**config.mk**
```make
export PLATFORM = ihp-sg13g2
export DESIGN_NAME = sync_fifo_param
export DESIGN_NICKNAME = d
export VERILOG_FILES = /design/src/rtl/sync_fifo_param.sv
export SDC_FILE = /design/constraint.sdc
export NUM_CORES = 2
export LEC_CHECK = 0
export BUFFER_PORTS_ARGS = -buffer_cell sg13g2_buf_2
export CORE_MARGIN = 20
export CORE_UTILIZATION = 30
export DETAILED_ROUTE_END_ITERATION = 12
export SLEW_MARGIN = 20
export SYNTH_ARGS = -nofsm -noshare
export SYNTH_HDL_FRONTEND = slang
export SYNTH_SLANG_ARGS = --single-unit
export TNS_END_PERCENT = 100
```
**constraint.sdc**
```tcl
create_clock -name clk -period 2.9 [get_ports clk]
set_clock_uncertainty 0.2 [all_clocks]
set_input_delay 0.29 -clock clk [delete_from_list [all_inputs] [get_ports clk]]
set_output_delay 0.29 -clock clk [all_outputs]
set_load 0.05 [all_outputs]
```
**src/rtl/sync_fifo_param.sv**
```systemverilog
// Synchronous FIFO with registered read port, occupancy flags and optional sticky error flags.
// Define SYNC_FIFO_ERR_EN to build the overflow/underflow detectors; otherwise both outputs tie to 0.
module sync_fifo_param #(
  parameter int DATA_W = 9,
  parameter int ADDR_W = 8,
  parameter int AF_LVL = 240,
  parameter int AE_LVL = 16
) (
  input  logic              clk,
  input  logic              rst,
  input  logic              clr,
  input  logic              wr_en,
  input  logic [DATA_W-1:0] wr_data,
  input  logic              rd_en,
  output logic [DATA_W-1:0] rd_data,
  output logic              rd_valid,
  output logic              full,
  output logic              empty,
  output logic              almost_full,
  output logic              almost_empty,
  output logic [ADDR_W:0]   count,
  output logic              overflow,
  output logic              underflow
);
  localparam int DEPTH = 2**ADDR_W;
  localparam logic [ADDR_W:0] DEPTH_C = (ADDR_W+1)'(DEPTH);
  localparam logic [ADDR_W:0] AF_C    = (ADDR_W+1)'(AF_LVL);
  localparam logic [ADDR_W:0] AE_C    = (ADDR_W+1)'(AE_LVL);

  logic [DATA_W-1:0] mem [DEPTH];
  logic [ADDR_W-1:0] wr_ptr, rd_ptr;
  logic              wr_ok, rd_ok;

  // Flags come only from the count register, so no enable-to-flag combinational path.
  assign full         = (count == DEPTH_C);
  assign empty        = (count == '0);
  assign almost_full  = (count >= AF_C);
  assign almost_empty = (count <= AE_C);

  assign wr_ok = wr_en && !full;
  assign rd_ok = rd_en && !empty;

  // Storage is never reset; rst/clr simply suppress the write.
  always_ff @(posedge clk) begin
    if (!rst && !clr && wr_ok) mem[wr_ptr] <= wr_data;
  end

  always_ff @(posedge clk) begin
    if (rst) begin
      wr_ptr   <= '0;
      rd_ptr   <= '0;
      count    <= '0;
      rd_data  <= '0;
      rd_valid <= 1'b0;
    end else if (clr) begin
      wr_ptr   <= '0;
      rd_ptr   <= '0;
      count    <= '0;
      rd_valid <= 1'b0;
    end else begin
      rd_valid <= rd_ok;
      if (wr_ok) wr_ptr <= wr_ptr + 1'b1;
      if (rd_ok) begin
        rd_data <= mem[rd_ptr];
        rd_ptr  <= rd_ptr + 1'b1;
      end
      case ({wr_ok, rd_ok})
        2'b10:   count <= count + 1'b1;
        2'b01:   count <= count - 1'b1;
        default: count <= count;
      endcase
    end
  end

`ifdef SYNC_FIFO_ERR_EN
  always_ff @(posedge clk) begin
    if (rst || clr) begin
      overflow  <= 1'b0;
      underflow <= 1'b0;
    end else begin
      if (wr_en && full)  overflow  <= 1'b1;
      if (rd_en && empty) underflow <= 1'b1;
    end
  end
`else
  assign overflow  = 1'b0;
  assign underflow = 1'b0;
`endif

endmodule

```
==> reports/results.ini <==
[timing]
max_slew_margin_pct=73.6
max_freq_ghz=0.356
worst_pin_slew_ns=0.662
drv_fanout=0
rsz0062_at_grt=no
period_needed_ns=2.81
min_period_over_period_pct=96.9
finalMaxSlewViolations=0
setup_viol=0
hold_viol=0
fin_tns_setup_ns=0

[synthesis]
ys_seq_elements=2339
yosysSeqAreaShare_pct=56.2
ys_types=39
syn_area_per_cell_um2=27.1
synth_largest_area_cell=dfrbpq_1
synth_warnings=1
synth.most_common_cell=mux2_1
syn-cell-area_um2=204000
synth-main-ff-cell=dfrbpq_1
synth_top_area_share_pct=56.2
synthTopCellsByArea=dfrbpq_1, mux2_1, mux4_1
netlist_instances=7518
synthTopCellsByCount=mux2_1, dfrbpq_1, mux4_1, buf_1, buf_8

[worst_setup_path]
start_kind=flip-flop
cp.arrival_ns=2.94
worst-path-max-fanout=8
critPathLaunch=rd_ptr[1]$_SDFFE_PP0P_
required_ns=3.03
worst-setup-path-type=reg2reg
r2r-start=rd_ptr[1]$_SDFFE_PP0P_
worstSetupEndpointType=flip-flop

[global_route]
antenna_found_initial=13
grt_pass1_vias=71700
grt_usage_pct=7.66
grt-ovfl-total=0
grt_max_degree=9
grt_pass1_wl_mm=643

[cells_and_area]
area_growth_pct=16.8
nets=10700
diodes=0
fin_util_pct=35.2
drive_gt1_share_pct=9.76
fin_cells=10700
fill_cells=40700
design_area_um2=238000

[floorplan]
row_count=217
taps=0
ioPinCount=39
coreArea_um2=676000
initial_core_util_pct=30.2
die_area_um2=747000
die_y_um=864
die_w_um=864

[drt]
drtIter0Drc=4114
firstDrtPassIters=5
antenna_left=0
wirelength_mm=462
num_vias=66800
vias_per_cell=6.26
wl_per_cell_um=43.2
route.detailed.drc=0

[clocking]
cts_root_buffer=buf_16
cts_buffers=366
htree_levels=6
cts_tree=done
post-cts-setup-buffers=0
cts.clk_slew.worst_paths_ns=0.03
clk_latency_ns=0.46
numClockSinks=2339
clk_path_buf_depth=4

[power]
p_leak_nw=28900
power_w=0.0761
power_density_nw_per_um2=320
vdd_ir_drop_max_mv=15.8

[placement]
post-place-cells=10300
dp_hpwl_mm=348
placed_cell_area_um2=220000
gp_congestion=0.506
port-buffer-count=36

[run]
maxCapViolations=0

[worst_hold_path]
hold_class=reg2reg
worstHoldStart=mem[67][3]$_DFFE_PP_

[outcome]
status=finished, final reports clean

-- path summary, 6_finish.rpt --
path	slack, ns	end	depth (start not counted)
min	0.11	mem[67][3]$_DFFE_PP_	1
max reg2reg	0.09	rd_data[0]$_SDFFE_PP0P_	12
max	0.09	rd_data[0]$_SDFFE_PP0P_	12
min reg2reg	0.11	mem[67][3]$_DFFE_PP_	1
-- placed cells by master, fill, tap and decap left out, drive strengths merged, types with 67 or more instances in the layout --
cell type	Yosys	routed
mux4	530	530
nand2b	160	160
buf	878	1689
a221oi	67	67
nand3	72	72
a22oi	93	93
tiehi	1	2339
nand2	114	114
mux2	2406	2406
dfrbpq	2339	2339
o21ai	193	193
nor2	347	347
-- cells by family (layout without fill, tap and decap cells) --
kind of cell / count (synthesis) / count (layout) / share of synthesized area [%]
DFF: 2339 / 2339 / 56.2
xor gates and xnor gates: 24 / 24 / 0.171
buffers and inverters: 908 / 1731 / 6.10
AOI/OAI and AO/OA: 439 / 439 / 2.25
muxes: 2936 / 2936 / 31.3
and+or+nand+nor: 870 / 870 / 3.89
other: 2 / 2341 / 0.00712
-- layout make-up --
type                            count  area (um^2)  area share, %
Sequential cell                  2339       115000           48.2
Multi-Input combinational cell   4269        76700           32.2
Clock buffer                      394        17900           7.50
Tie cell                         2341        17000           7.14
Timing Repair Buffer             1306        11600           4.87
Inverter                           30          165         0.0694
Clock inverter                      1         7.26        0.00305
-- through the flow --
stage                     hold WS [ns]  worst slack (ns)
after floorplan                 0.0967             0.838
after global placement           0.106            0.0244
after detailed placement         0.107            0.0596
after CTS                       0.0207            0.0638
after global routing           0.00647           0.00175
final                            0.112            0.0901
-- critical path, cell delays in order (launching register included) --
cell      delay, ns
dfrbpq_2       0.30
buf_4          0.18
buf_2          0.12
buf_1          0.21
buf_1          0.26
mux4_1         0.19
mux2_1         0.15
nand2_1        0.07
o21ai_1        0.13
a221oi_1       0.40
o21ai_1        0.18
nor4_1         0.19
nor4_1         0.10
-- routing by layer --
layer / part of all wire, % / wire (um) / up-vias / GRT usage, %
Metal1: - / - / 33700 / -
Metal2: 49 / 226000 / 31600 / 17.2
Metal3: 47 / 219000 / 1421 / 13.3
Metal4: 3.5 / 16400 / 53 / 0.396
Metal5: 0.19 / 886 / - / 0.0351
-- flip-flops by register name, summed over array words and instances (netlist names) --
signal	flops
mem	2304
rd_data	9
rd_valid	1
rd_ptr	8
wr_ptr	8
count	9
-- where the power goes --
| part | switching [W] | internal, W |
|---|---|---|
| Sequential | 0.0000377 | 0.0438 |
| Clock | 0.0102 | 0.0197 |
| Combinational | 0.00132 | 0.000948 |
| Total | 0.0116 | 0.0645 |
-- timing repair --
item	in CTS	in global routing
endpoints found under the hold margin	58	0
hold buffers	11	0
resized for setup	0	4
endpoints found under the setup margin	0	11
Power figures use the tool's default switching activity.
